## src/rtl/pe_stream_mac.sv

```systemverilog
// pe_stream_mac: windowed per-channel signed MAC with saturating valid/ready result output.
// Build option: define PE_RELU_EN to force negative results to zero after saturation.
module pe_stream_mac #(
    parameter int CH   = 3,
    parameter int DW   = 8,
    parameter int WW   = 8,
    parameter int TAPS = 6,
    parameter int OW   = 24
) (
    input  logic                     i_clk,
    input  logic                     i_rstn,
    input  logic                     i_valid,
    output logic                     o_ready,
    input  logic [CH*DW-1:0]         i_pixel,
    input  logic                     i_flush,
    input  logic                     i_wr_en,
    input  logic [$clog2(TAPS)-1:0]  i_wr_addr,
    input  logic [CH*WW-1:0]         i_wr_data,
    output logic                     o_valid,
    input  logic                     i_ready,
    output logic signed [OW-1:0]     o_result,
    output logic                     o_sat
);
    localparam int TW  = $clog2(TAPS);
    localparam int PW  = DW + WW + 1;
    localparam int AW  = PW + TW;
    localparam int SW0 = AW + $clog2(CH) + 1;
    localparam int SW  = SW0 > OW ? SW0 : OW + 1;
    localparam logic signed [SW-1:0] MAXV = {{(SW-OW+1){1'b0}}, {(OW-1){1'b1}}};
    localparam logic signed [SW-1:0] MINV = {{(SW-OW+1){1'b1}}, {(OW-1){1'b0}}};

    logic signed [WW-1:0] w_q [TAPS][CH];
    logic [TW-1:0]        tap_q;
    logic                 en, accept, last;
    logic signed [PW-1:0] p_d [CH];
    logic signed [PW-1:0] p1_q [CH];
    logic                 v1_q, last1_q;
    logic signed [AW-1:0] acc_q [CH];
    logic                 first_q, v2_q, last2_q;
    logic signed [SW-1:0] sum;
    logic signed [OW-1:0] res_d, r3_q;
    logic                 sat_d, s3_q, v3_q;

    // Weight store; out-of-range tap addresses are dropped, writes ignore stalls.
    always_ff @(posedge i_clk or negedge i_rstn) begin
        if (!i_rstn) begin
            for (int t = 0; t < TAPS; t++)
                for (int c = 0; c < CH; c++)
                    w_q[t][c] <= '0;
        end else if (i_wr_en && 32'(i_wr_addr) < TAPS) begin
            for (int c = 0; c < CH; c++)
                w_q[i_wr_addr][c] <= i_wr_data[c*WW +: WW];
        end
    end

    // Handshake enables and stage-1 products from the current tap's weights.
    always_comb begin
        en      = !o_valid || i_ready;
        o_ready = en && !i_flush;
        accept  = i_valid && o_ready;
        last    = tap_q == TW'(TAPS - 1);
        for (int c = 0; c < CH; c++)
            p_d[c] = $signed(PW'({1'b0, i_pixel[c*DW +: DW]})) * PW'(w_q[tap_q][c]);
    end

    // Channel sum of the finished window, clamped to the output range.
    always_comb begin
        sum = '0;
        for (int c = 0; c < CH; c++)
            sum = sum + SW'(acc_q[c]);
        sat_d = sum > MAXV || sum < MINV;
        res_d = sum > MAXV ? OW'(MAXV) : sum < MINV ? OW'(MINV) : OW'(sum);
`ifdef PE_RELU_EN
        res_d = res_d[OW-1] ? '0 : res_d;
`else
        res_d = res_d;
`endif
    end

    // Tap counter and S1..S3 pipeline; flush aborts everything not yet in the output register.
    always_ff @(posedge i_clk or negedge i_rstn) begin
        if (!i_rstn) begin
            tap_q   <= '0;
            v1_q    <= 1'b0;
            last1_q <= 1'b0;
            v2_q    <= 1'b0;
            last2_q <= 1'b0;
            first_q <= 1'b1;
            v3_q    <= 1'b0;
            r3_q    <= '0;
            s3_q    <= 1'b0;
            for (int c = 0; c < CH; c++) begin
                p1_q[c]  <= '0;
                acc_q[c] <= '0;
            end
        end else if (i_flush) begin
            tap_q   <= '0;
            v1_q    <= 1'b0;
            v2_q    <= 1'b0;
            v3_q    <= 1'b0;
            first_q <= 1'b1;
        end else if (en) begin
            if (accept)
                tap_q <= last ? '0 : tap_q + 1'b1;
            v1_q    <= accept;
            last1_q <= accept && last;
            p1_q    <= p_d;
            v2_q    <= v1_q;
            last2_q <= v1_q && last1_q;
            if (v1_q) begin
                first_q <= last1_q;
                for (int c = 0; c < CH; c++)
                    acc_q[c] <= first_q ? AW'(p1_q[c]) : acc_q[c] + AW'(p1_q[c]);
            end
            v3_q <= v2_q && last2_q;
            r3_q <= res_d;
            s3_q <= sat_d;
        end
    end

    // Output register: reloads on a new result, otherwise clears once taken.
    always_ff @(posedge i_clk or negedge i_rstn) begin
        if (!i_rstn) begin
            o_valid  <= 1'b0;
            o_result <= '0;
            o_sat    <= 1'b0;
        end else if (en && v3_q) begin
            o_valid  <= 1'b1;
            o_result <= r3_q;
            o_sat    <= s3_q;
        end else if (i_ready) begin
            o_valid  <= 1'b0;
        end
    end
endmodule

```

## config.mk

```make
export PLATFORM = asap7
export DESIGN_NAME = pe_stream_mac
export DESIGN_NICKNAME = d
export VERILOG_FILES = /design/src/rtl/pe_stream_mac.sv
export SDC_FILE = /design/constraint.sdc
export NUM_CORES = 1
export LEC_CHECK = 0
export BUFFER_PORTS_ARGS = -buffer_cell BUFx2_ASAP7_75t_R
export CORE_MARGIN = 1
export CORE_UTILIZATION = 45
export CORNER = WC
export DETAILED_ROUTE_END_ITERATION = 16
export PLACE_DENSITY = 0.71
export SYNTH_ARGS = -nofsm -noshare
export SYNTH_HDL_FRONTEND = slang
export SYNTH_SLANG_ARGS = --single-unit
```

## constraint.sdc

```tcl
# times in ps, capacitances in fF
create_clock -name i_clk -period 1960 [get_ports i_clk]
set_input_delay 294 -clock i_clk [delete_from_list [all_inputs] [get_ports i_clk]]
set_output_delay 294 -clock i_clk [all_outputs]
set_load 0.5 [all_outputs]
```

[Yosys cells after proc, flatten, opt, wreduce, memory -nomap -nowiden]
Cells that the tools add are included.
Cells by class
  add/sub/neg operators: 6
  $mul: 3
  order comparisons: 6
  eq/ne operators: 1
  muxes and demuxes: 32
  bitwise operators: 3
  reduce and logical (&&, ||, !) cells: 20
Operators with widths (number)
  $bwmux 144: 3
  $demux 24 s3: 3
  $mux 24: 5
  $bmux 24 s3: 1
  $add 20x17->20: 3
  $mux 20: 3
  $mul 9x8->17: 3
  $gt 22x24->1 const B: 1
  $lt 22x24->1 const B: 1
  $add 21x20->22: 1
  $add 20x20->21: 1
  $mux 16: 1
  $mux 3: 4
  $mux 1: 11
  $ge 4x4->1 const B: 2
  $logic_and 1x1->1: 8
  $mux 8: 1
  $not 3->4: 2
  $reduce_bool 2->1: 4
  $reduce_and 2->1: 3
  $lt 4x1->1 const B: 1
  $add 3x1->3 const B: 1
  $eq 3x3->1 const B: 1
  $lt 3x3->1 const B: 1
  4 further kinds: 6
Word-level totals
  flip-flop bits (word level): 315
  input port bits: 57
  output and inout port bits: 27
  word-level logic and storage cells: 107

[Logic depth before layout (Yosys ltp)]
Gate-level depths: netlist (run 1).
  word-level depth: 8
  depth in mapped cells: 28
  mapped depth without buffers: 23

[Worst setup path before layout (run 1)]
No wires, ideal clock.
  path type: reg2reg
  start point: register tap_q[0]
  end point: register p1_q[14] (netlist name)
  data arrival time: 1308.3 ps
  data required time: 1925.3 ps
  setup slack: 617.0 ps
  stages on the path, launching flop included: 26
  path through: DFFASRHQNx1 BUFx3 INVx1 BUFx2 BUFx3 BUFx2 OA211x2 AO21x1 AO32x1 BUFx2 NAND2x1 FAx1 FAx1 INVx1 FAx1 INVx1 FAx1 MAJx2 MAJx2 MAJx2 MAJx2 OA222x2 MAJx2 MAJx2 XNOR2x2 AO21x1
Between the ends
  word-level cells in the longest chain between the ends: 5
RTL lines
  start, declared: RTL line 33  | logic [TW-1:0] tap_q;
  start signal, assigned: RTL line 104  | tap_q <= last ? '0 : tap_q + 1'b1;
  $not 3->4 (not written as such): RTL line 63  | p_d[c] = $signed(PW'({1'b0, i_pixel[c*DW +: DW]})) * PW'(w_q[tap_q][c]);
  $bmux 24 s3: RTL line 63
  $mux 24 (not written as such) (2 in a row): RTL line 63
  $mul 9x8->17: RTL line 63
  end signal, assigned: RTL line 107  | p1_q <= p_d;
  end, declared: RTL line 36  | logic signed [PW-1:0] p1_q [CH];
Every way passes these cells. The select of a mux whose other input is x is not followed.
A chain may end at the register's enable or synchronous reset.

[Worst setup path after layout (run 1)]
Ends and elaborated chain as after synthesis.

==> flow_metrics.py, run 1 <==
metrics = {
    "pwr": {
        "ir_drop_uv": 1800,
        "finalPower_mw": 1.40,
        "power_density_nw_per_um2": 3560,
        "p_leak_nw": 3540,
    },
    "place": {
        "place_area_sq_um": 384,
        "port_buffers": 82,
        "hpwl_microns": 4990,
        "dp_slack_ps": 441,
        "gp_congestion": 0.573,
    },
    "sta": {
        "finalHoldViolCount": 0,
        "slew_headroom": 0.118,
        "whs_ps": 80.6,
        "setup_tns_ps": 0,
        "min_period_ps": 1533,
        "worst_clock_skew_ps": 15.9,
        "drv_slew": 0,
        "tightest_slew_ps": 282,
        "setup_viol_count_final": 0,
        "fin_crit_sh": 0.782,
        "rsz0062_at_grt": "false",
        "max_clock_freq_ghz": 0.652,
        "fin_ws_ps": 427,
    },
    "floorplan": {
        "die_area_sq_um": 937,
        "ios": 84,
        "rows": 105,
        "coreArea_sq_um": 810,
        "die_w_microns": 30.6,
        "start_util": 0.455,
        "die_h_microns": 30.6,
    },
    "route": {
        "drtPass1Iterations": 4,
        "first_iter_violations": 758,
        "wl_microns": 6890,
        "post-route-drc-count": 0,
        "post_drt_via_cell_ratio": 7.28,
        "antenna_left": 0,
        "avgRoutedWirePerCell_microns": 2.04,
        "routed-via-count": 24610,
    },
    "critical_path": {
        "startpoint_type": "register",
        "required_ps": 2056,
        "crit_path_end_kind": "register",
        "cp_max_fo": 37,
        "cp.arrival_ps": 1629,
        "critPathKind": "register to register",
    },
    "synthesis": {
        "yosys-top-cells-area": "DFFASRHQNx1 32%, AO21x1 7.7%, FAx1 7.7%",
        "seq_area_frac_synth": 0.315,
        "synth_area_sq_um": 368,
        "synth.distinct_cells": 43,
        "yosys_register_bits": 306,
        "synthCells": 2858,
        "synth.avg_cell_area_sq_um": 0.129,
        "synth.largest_area_cell": "DFFASRHQNx1",
        "ys_warn_count": 1,
        "synth_top_area_frac": 0.315,
    },
    "clock_tree": {
        "numCtsBuffers": 20,
        "cts_buffer_depth": 3,
        "cts_tree": "built",
        "path_clk_slew_ps": 25,
        "insertion_delay_ps": 137,
        "cts_setup_buffers": 0,
        "ctsResizeCount": 0,
        "root_buffer": "BUFx8",
        "cts-hold-fix-buffers": 0,
        "cts_num_sinks": 306,
        "cts_max_level": 1,
    },
    "flow_run": {
        "max_cap_violations": 0,
    },
    "cells_and_area": {
        "layout.nets": 3298,
        "area_delta_synth_final_pct": 6.48,
        "antenna_cells": 0,
        "design_area_sq_um": 392,
        "nFillCells": 4163,
        "final_cell_mix": "346 x INVx1, 326 x AO21x1, 306 x DFFASRHQNx1, 306 x TIEHIx1, 254 x NOR2x1",
        "layout_commonest_cell": "INVx1",
        "drive_gt1_frac": 0.282,
    },
    "global_route": {
        "grt_pass1_wl_microns": 11200,
        "overflow": 0,
        "grt_pass1_vias": 22029,
        "grt_max_degree": 80,
        "track_usage": 0.0886,
    },
    "outcome": {
        "run_status": "finished, final reports clean",
    },
    "min_path": {
        "hold_class": "register to register",
    },
}
-- routing by layer --
layer / track usage / vias to the layer above / routed length (microns)
M7: 0 / - / 0
M6: 0 / 0 / 0
M5: 0.0118 / 2 / 129
M4: 0.0110 / 84 / 554
M3: 0.183 / 1201 / 3460
M2: 0.226 / 14077 / 2740
M1: - / 9246 / -
-- final cells by class --
cell class / instances / area (sq um) / share of cell area
repair buffers: 108 / 8.44 / 0.0215
tie cells: 307 / 13.4 / 0.0343
inverters: 349 / 15.3 / 0.0391
multi-input cells: 2011 / 223 / 0.568
clock buffers: 24 / 6.60 / 0.0168
flip-flops and latches: 306 / 116 / 0.296
clock inverters: 11 / 1.92 / 0.00491
well taps: 263 / 7.67 / 0.0196
-- report_power, final --
part           switching (mW)  internal [mW]  total, mW
sequential             0.0590          0.202      0.262
clock                  0.0565         0.0590      0.116
combinational           0.459          0.558       1.02
-- cell families after synthesis --
| logic type | after synthesis | synth area share |
|---|---|---|
| AO/OA/AOI/OAI | 697 | 0.199 |
| XOR/XNOR | 177 | 0.0771 |
| adder cells (fa/ha/maj) | 229 | 0.109 |
| buffers and inverters | 539 | 0.0800 |
| flip-flops | 306 | 0.315 |
| other | 2 | 0.000238 |
| AND/OR/NAND/NOR | 908 | 0.220 |
-- synth_stat cells, drive strengths merged --
master and count:
OA211 77, OAI21 41, OR5 6, OA221 5
OAI22 4, MAJ 91, AOI22 8, AO222 4
NAND2 227, NOR3 6, AOI211 7, AO211 3
AO32 43, OA21 123, AOI221 2, OA22 10
AO31 2, OA222 2, AND4 18, FA 138
NAND3 3, AND2 167, AO221 16, INV 349
XOR2 39, TIELO 1, NOR2 254, XNOR2 138
TIEHI 1, BUF 190, OR3 41, AO21 326
AOI21 19, OR4 15, DFFASRHQN 306, AND3 95
AO22 5, AND5 3, OR2 73
-- critical path, cell delays in order (launching register included) --
cell         delay [ps]
DFFASRHQNx1         164
INVx2                72
BUFx3                92
OA211x2              96
AO21x1               35
AO32x1               87
NAND2x1              43
FAx1                104
FAx1                 90
INVx1                33
FAx1                 65
INVx1                30
FAx1                135
MAJx2                80
MAJx2                45
MAJx2                52
MAJx2                46
OA222x2              49
MAJx2                45
MAJx2                43
XNOR2x2              43
AO21x1               26
-- registers in the layout, indices dropped and copies added (netlist names), 3 cells and up --
register  flops
acc_q        60
o_result     22
p1_q         48
r3_q         22
tap_q         3
w_q         144
-- through the flow --
| step | std cells | utilization |
|---|---|---|
| 3_3_place_gp | 3344 | 0.474 |
| 6_report | 3379 | 0.484 |
| 2_1_floorplan | 3163 | - |
| 3_5_place_dp | 3344 | 0.474 |
| 4_1_cts | 3379 | 0.484 |
| 5_1_grt | 3379 | 0.484 |
-- final timing paths --
kind | startpoint | end | slack [ps] | depth (start not counted)
max | tap_q[0] | p1_q[14] | 427 | 21
max reg2reg | tap_q[0] | p1_q[14] | 427 | 21
max in group asynchronous | i_rstn | w_q[80] | 1411 | 3
min in group asynchronous | i_rstn | o_result[16] | 175 | 1
min reg2reg | last2_q | last2_q | 81 | 1
min | last2_q | last2_q | 81 | 1
No activity file was read; power rests on OpenSTA's default activity.
==> run 2, diff against run 1 <==
clock period = 1540 ps   (was 1960 ps; I/O delays follow)
==> run 2 against run 1 <==
- maximum frequency grew 9.0%
- routed wire length shrank 0.44%
- first-iteration DRC count shrank 12%
- register-to-register slack lost 290 ps
- critical endpoint unchanged
- largest cell class unchanged
- largest power group unchanged
==> flow_metrics.py, run 2 (same netlist as run 1, synthesis figures left out) <==
metrics = {
    "global_route": {
        "overflow": 0,
        "track_usage": 0.0880,
        "grt_pass1_wl_microns": 11100,
        "grt_pass1_vias": 21976,
        "grt_max_degree": 90,
    },
    "cells_and_area": {
        "antenna_cells": 0,
        "reg_top3": "w_q x144, acc_q x60, p1_q x48",
        "layout_commonest_cell": "INVx1",
        "drive_gt1_frac": 0.282,
        "area_delta_synth_final_pct": 6.36,
        "layout.nets": 3296,
        "largest_register_ffs": 144,
        "nFillCells": 4225,
        "final_cell_mix": "346 x INVx1, 326 x AO21x1, 306 x DFFASRHQNx1, 306 x TIEHIx1, 254 x NOR2x1",
        "top_register": "w_q",
    },
    "min_path": {
        "hold_class": "register to register",
    },
    "floorplan": {
        "ios": 84,
        "rows": 105,
        "die_w_microns": 30.6,
        "start_util": 0.455,
        "coreArea_sq_um": 810,
        "die_area_sq_um": 937,
        "die_h_microns": 30.6,
    },
    "pwr": {
        "ir_drop_uv": 2200,
        "power_density_nw_per_um2": 4540,
        "p_leak_nw": 3540,
    },
    "sta": {
        "setup_viol_count_final": 0,
        "fin_ws_ps": 134,
        "slew_headroom": 0.0463,
        "min_period_ps": 1406,
        "max_clock_freq_ghz": 0.711,
        "worst_clock_skew_ps": 15.8,
        "finalHoldViolCount": 0,
        "tightest_slew_ps": 305,
        "drv_slew": 0,
        "fin_crit_sh": 0.913,
        "rsz0062_at_grt": "false",
        "setup_tns_ps": 0,
    },
    "outcome": {
        "run_status": "finished, final reports clean",
    },
    "clock_tree": {
        "cts-hold-fix-buffers": 0,
        "root_buffer": "BUFx8",
        "ctsResizeCount": 0,
        "cts_max_level": 1,
        "cts_setup_buffers": 0,
        "path_clk_slew_ps": 23,
        "insertion_delay_ps": 134,
        "cts_num_sinks": 306,
        "cts_tree": "built",
        "cts_buffer_depth": 3,
        "numCtsBuffers": 20,
    },
    "route": {
        "post-route-drc-count": 0,
        "antenna_left": 0,
        "avgRoutedWirePerCell_microns": 2.03,
        "drtPass1Iterations": 4,
        "first_iter_violations": 664,
        "routed-via-count": 24631,
        "wl_microns": 6860,
        "post_drt_via_cell_ratio": 7.29,
    },
    "place": {
        "gp_congestion": 0.570,
        "dp_slack_ps": 167,
        "port_buffers": 82,
        "hpwl_microns": 4930,
    },
    "critical_path": {
        "startpoint_type": "register",
        "cp_max_fo": 60,
        "required_ps": 1634,
        "crit_path_end_kind": "register",
        "cp.arrival_ps": 1500,
        "critPathKind": "register to register",
    },
    "flow_run": {
        "max_cap_violations": 0,
    },
}
-- run 2: worst paths after layout --
kind / startpoint / cells past startpoint / end / slack (ps)
setup / recovery: tap_q[1] / 21 / p1_q[14] / 134
max in group asynchronous: i_rstn / 3 / w_q[32] / 1029
hold / removal: last2_q / 1 / last2_q / 82
setup reg to reg: tap_q[1] / 21 / p1_q[14] / 134
min in group asynchronous: i_rstn / 1 / o_result[16] / 117
hold reg to reg: last2_q / 1 / last2_q / 82
-- run 2: area by class of cell --
class / instances / area [sq um] / share of cell area
Multi-Input combinational cell: 2011 / 223 / 0.569
Clock inverter: 9 / 0.962 / 0.00246
Sequential cell: 306 / 116 / 0.296
Inverter: 349 / 15.3 / 0.0392
Tap cell: 263 / 7.67 / 0.0196
Tie cell: 307 / 13.4 / 0.0343
Timing Repair Buffer: 106 / 8.50 / 0.0217
Clock buffer: 27 / 7.07 / 0.0181
-- run 2: through the flow --
step / hold slack (ps) / util / cell area (sq um) / cells / power [mW]
global placement: 80.7 / 0.474 / 384 / 3342 / 1.63
CTS: 82.3 / 0.484 / 392 / 3378 / 1.78
global route: 84.2 / 0.484 / 392 / 3378 / 1.86
finish: 82.3 / 0.484 / 392 / 3378 / 1.78
floorplan: 77.7 / - / 382 / 3163 / 1.52
detailed placement: 82.6 / 0.474 / 384 / 3342 / 1.64
-- run 2: critical path, stage by stage, from the launching register on --
cell         delay, ps
DFFASRHQNx1         96
BUFx5               86
NOR2x1              49
AO21x1              40
AO21x1              31
AO32x1              86
NAND2x1             45
FAx1               109
FAx1                91
INVx1               34
FAx1                66
INVx1               30
FAx1               134
MAJx2               79
MAJx2               45
MAJx2               51
MAJx2               45
OA222x2             50
MAJx2               45
MAJx2               42
XNOR2x2             43
AO21x1              26
-- run 2: where the power goes --
| group | switching (mW) | internal (mW) |
|---|---|---|
| registers | 0.0758 | 0.257 |
| logic | 0.582 | 0.711 |
| clock network | 0.0697 | 0.0780 |
| total | 0.727 | 1.05 |
-- run 2: metal layers --
| layer | track usage | wire length (microns) | up-vias |
|---|---|---|---|
| M7 | 0 | 0 | - |
| M6 | 0 | 0 | 0 |
| M5 | 0.0120 | 129 | 0 |
| M4 | 0.00994 | 567 | 103 |
| M3 | 0.182 | 3450 | 1273 |
| M2 | 0.224 | 2710 | 14012 |
| M1 | - | - | 9243 |
==> run 3, diff against run 2 <==
CELL_PAD_IN_SITES_DETAIL_PLACEMENT = 0   (was not set)
CELL_PAD_IN_SITES_GLOBAL_PLACEMENT = 2   (was not set)
CORE_UTILIZATION = 43   (was 45)
PLACE_DENSITY = 0.91   (was 0.71)
==> run 3 against run 2 <==
- register-to-register slack gained 7 ps
- sequential power is essentially flat
- first-iteration DRC count shrank 19%
- die area up 4.3%
- routed wire length is 8.8% higher
- core utilization decreased by 2.3 points
- design area is 0.23% higher
- final cell count up 0.36%
- clock skew decreased by 2.3 ps
- total power increased by 0.79%
- critical endpoint unchanged
- sequential share of layout area fell by 0.067 points
==> flow_metrics.py, run 3 (same netlist as run 1, synthesis figures left out) <==
metrics = {
    "clock_tree": {
        "cts_setup_buffers": 0,
        "root_buffer": "BUFx8",
        "cts_num_sinks": 306,
        "cts_tree": "built",
        "cts_buffer_depth": 3,
        "cts-hold-fix-buffers": 0,
        "insertion_delay_ps": 133,
        "ctsResizeCount": 0,
        "numCtsBuffers": 21,
        "cts_max_level": 1,
        "path_clk_slew_ps": 22,
    },
    "route": {
        "avgRoutedWirePerCell_microns": 2.20,
        "drtPass1Iterations": 4,
        "post_drt_via_cell_ratio": 7.38,
        "wl_microns": 7460,
        "routed-wl-m3_microns": 3940,
        "routed.top_layer": "M5",
        "wl_m2_microns": 2890,
        "antenna_left": 0,
        "first_iter_violations": 538,
        "routed-via-count": 25019,
        "post-route-drc-count": 0,
        "wl_m4_microns": 495,
    },
    "floorplan": {
        "die_area_sq_um": 977,
        "die_h_microns": 31.3,
        "die_w_microns": 31.3,
        "coreArea_sq_um": 852,
        "start_util": 0.432,
        "rows": 108,
        "ios": 84,
    },
    "cells_and_area": {
        "final_cell_mix": "346 x INVx1, 326 x AO21x1, 306 x DFFASRHQNx1, 306 x TIEHIx1, 254 x NOR2x1",
        "area_delta_synth_final_pct": 6.61,
        "layout_commonest_cell": "INVx1",
        "drive_gt1_frac": 0.283,
        "reg_top3": "w_q x144, acc_q x60, p1_q x48",
        "postLayoutCoreUtil": 0.461,
        "layout.nets": 3301,
        "largest_register_ffs": 144,
        "antenna_cells": 0,
        "top_register": "w_q",
    },
    "sta": {
        "max_clock_freq_ghz": 0.715,
        "drv_slew": 0,
        "fin_crit_sh": 0.909,
        "finalHoldViolCount": 0,
        "tightest_slew_ps": 281,
        "worst_clock_skew_ps": 13.5,
        "min_period_ps": 1399,
        "whs_ps": 81.8,
        "rsz0062_at_grt": "false",
        "slew_headroom": 0.122,
        "setup_viol_count_final": 0,
        "setup_tns_ps": 0,
    },
    "critical_path": {
        "r2r-end": "p1_q[14]",
        "path_cells": "BUFx5 -> BUFx6f -> NAND2x1 -> OA211x2 -> AO21x1 -> AO32x1 -> NAND2x1 -> FAx1 -> FAx1 -> INVx1 -> FAx1 -> INVx1 -> FAx1 -> MAJx2 -> MAJx2 -> MAJx2 -> MAJx2 -> OA222x2 -> MAJx2 -> MAJx2 -> XNOR2x2 -> AO21x1",
        "max_stage_delay_ps": 139,
        "crit_path_end_kind": "register",
        "critPathKind": "register to register",
        "cp_max_fo": 37,
        "rrSetupSlack_ps": 141,
        "cp.arrival_ps": 1492,
        "required_ps": 1633,
        "startpoint_type": "register",
        "r2r_start": "tap_q[1]",
        "cp_num_buf_inv": 4,
        "crit_family": "adder cells",
        "cp_common_cell": "MAJx2",
        "ff2ff_path_depth": 22,
        "slowest_stage": "FAx1",
    },
    "global_route": {
        "grt_pass1_vias": 22962,
        "grt_max_degree": 98,
        "track_usage": 0.0909,
        "overflow": 0,
        "grt_pass1_wl_microns": 11800,
    },
    "flow_run": {
        "max_cap_violations": 0,
    },
    "min_path": {
        "min_path_cells": 1,
        "min_to": "last2_q",
        "hold_class": "register to register",
        "worstHoldStart": "last2_q",
    },
    "place": {
        "port_buffers": 82,
        "gp_congestion": 0.553,
        "hpwl_microns": 5430,
    },
    "outcome": {
        "run_status": "finished, final reports clean",
    },
    "pwr": {
        "p_leak_nw": 3540,
        "ir_drop_uv": 2400,
        "finalPower_mw": 1.79,
        "power_density_nw_per_um2": 4560,
    },
}
[run 3: changes by cell type in the layout (fill, tap and decap cells not counted), sizes merged]
cell and change:
BUF +3, CKINVDC +2, INV -1
[run 3: worst max-delay path by stage]
stage,from,to,slack [ps],cells after the start
global placement,tap_q[0],p1_q[47],162,20
floorplan,tap_q[0],p1_q[14],197,25
finish,tap_q[1],p1_q[14],141,22
CTS,tap_q[0],p1_q[47],140,20
detailed placement,tap_q[0],p1_q[47],151,20
global route,tap_q[0],p1_q[47],84,20
[run 3: final cells by class]
cell class	instances	area (sq um)
Inverter	349	15.3
Tap cell	271	7.90
Sequential cell	306	116
Tie cell	307	13.4
Fill cell	4374	459
Timing Repair Buffer	110	8.66
Clock buffer	26	7.00
Clock inverter	10	1.53
Multi-Input combinational cell	2011	223
[run 3: layer usage]
layer  vias up  track usage
M4         110       0.0112
M6           0            0
M5           0       0.0111
M2       14543        0.220
M3        1114        0.198
M7           -            0
M1        9252            -
[run 3: stage by stage]
step / cell area, sq um / setup slack, ps / std cells
2_1_floorplan: 382 / 197 / 3163
3_5_place_dp: 384 / 151 / 3354
6_report: 392 / 141 / 3390
4_1_cts: 392 / 140 / 3390
5_1_grt: 392 / 83.8 / 3390
3_3_place_gp: 384 / 162 / 3354
[run 3: power by group]
group          switching, mW  leakage (nW)  internal [mW]
Sequential            0.0761           740          0.257
Clock                 0.0717           170         0.0781
Combinational          0.593          2630          0.711
Total                  0.741          3540           1.05
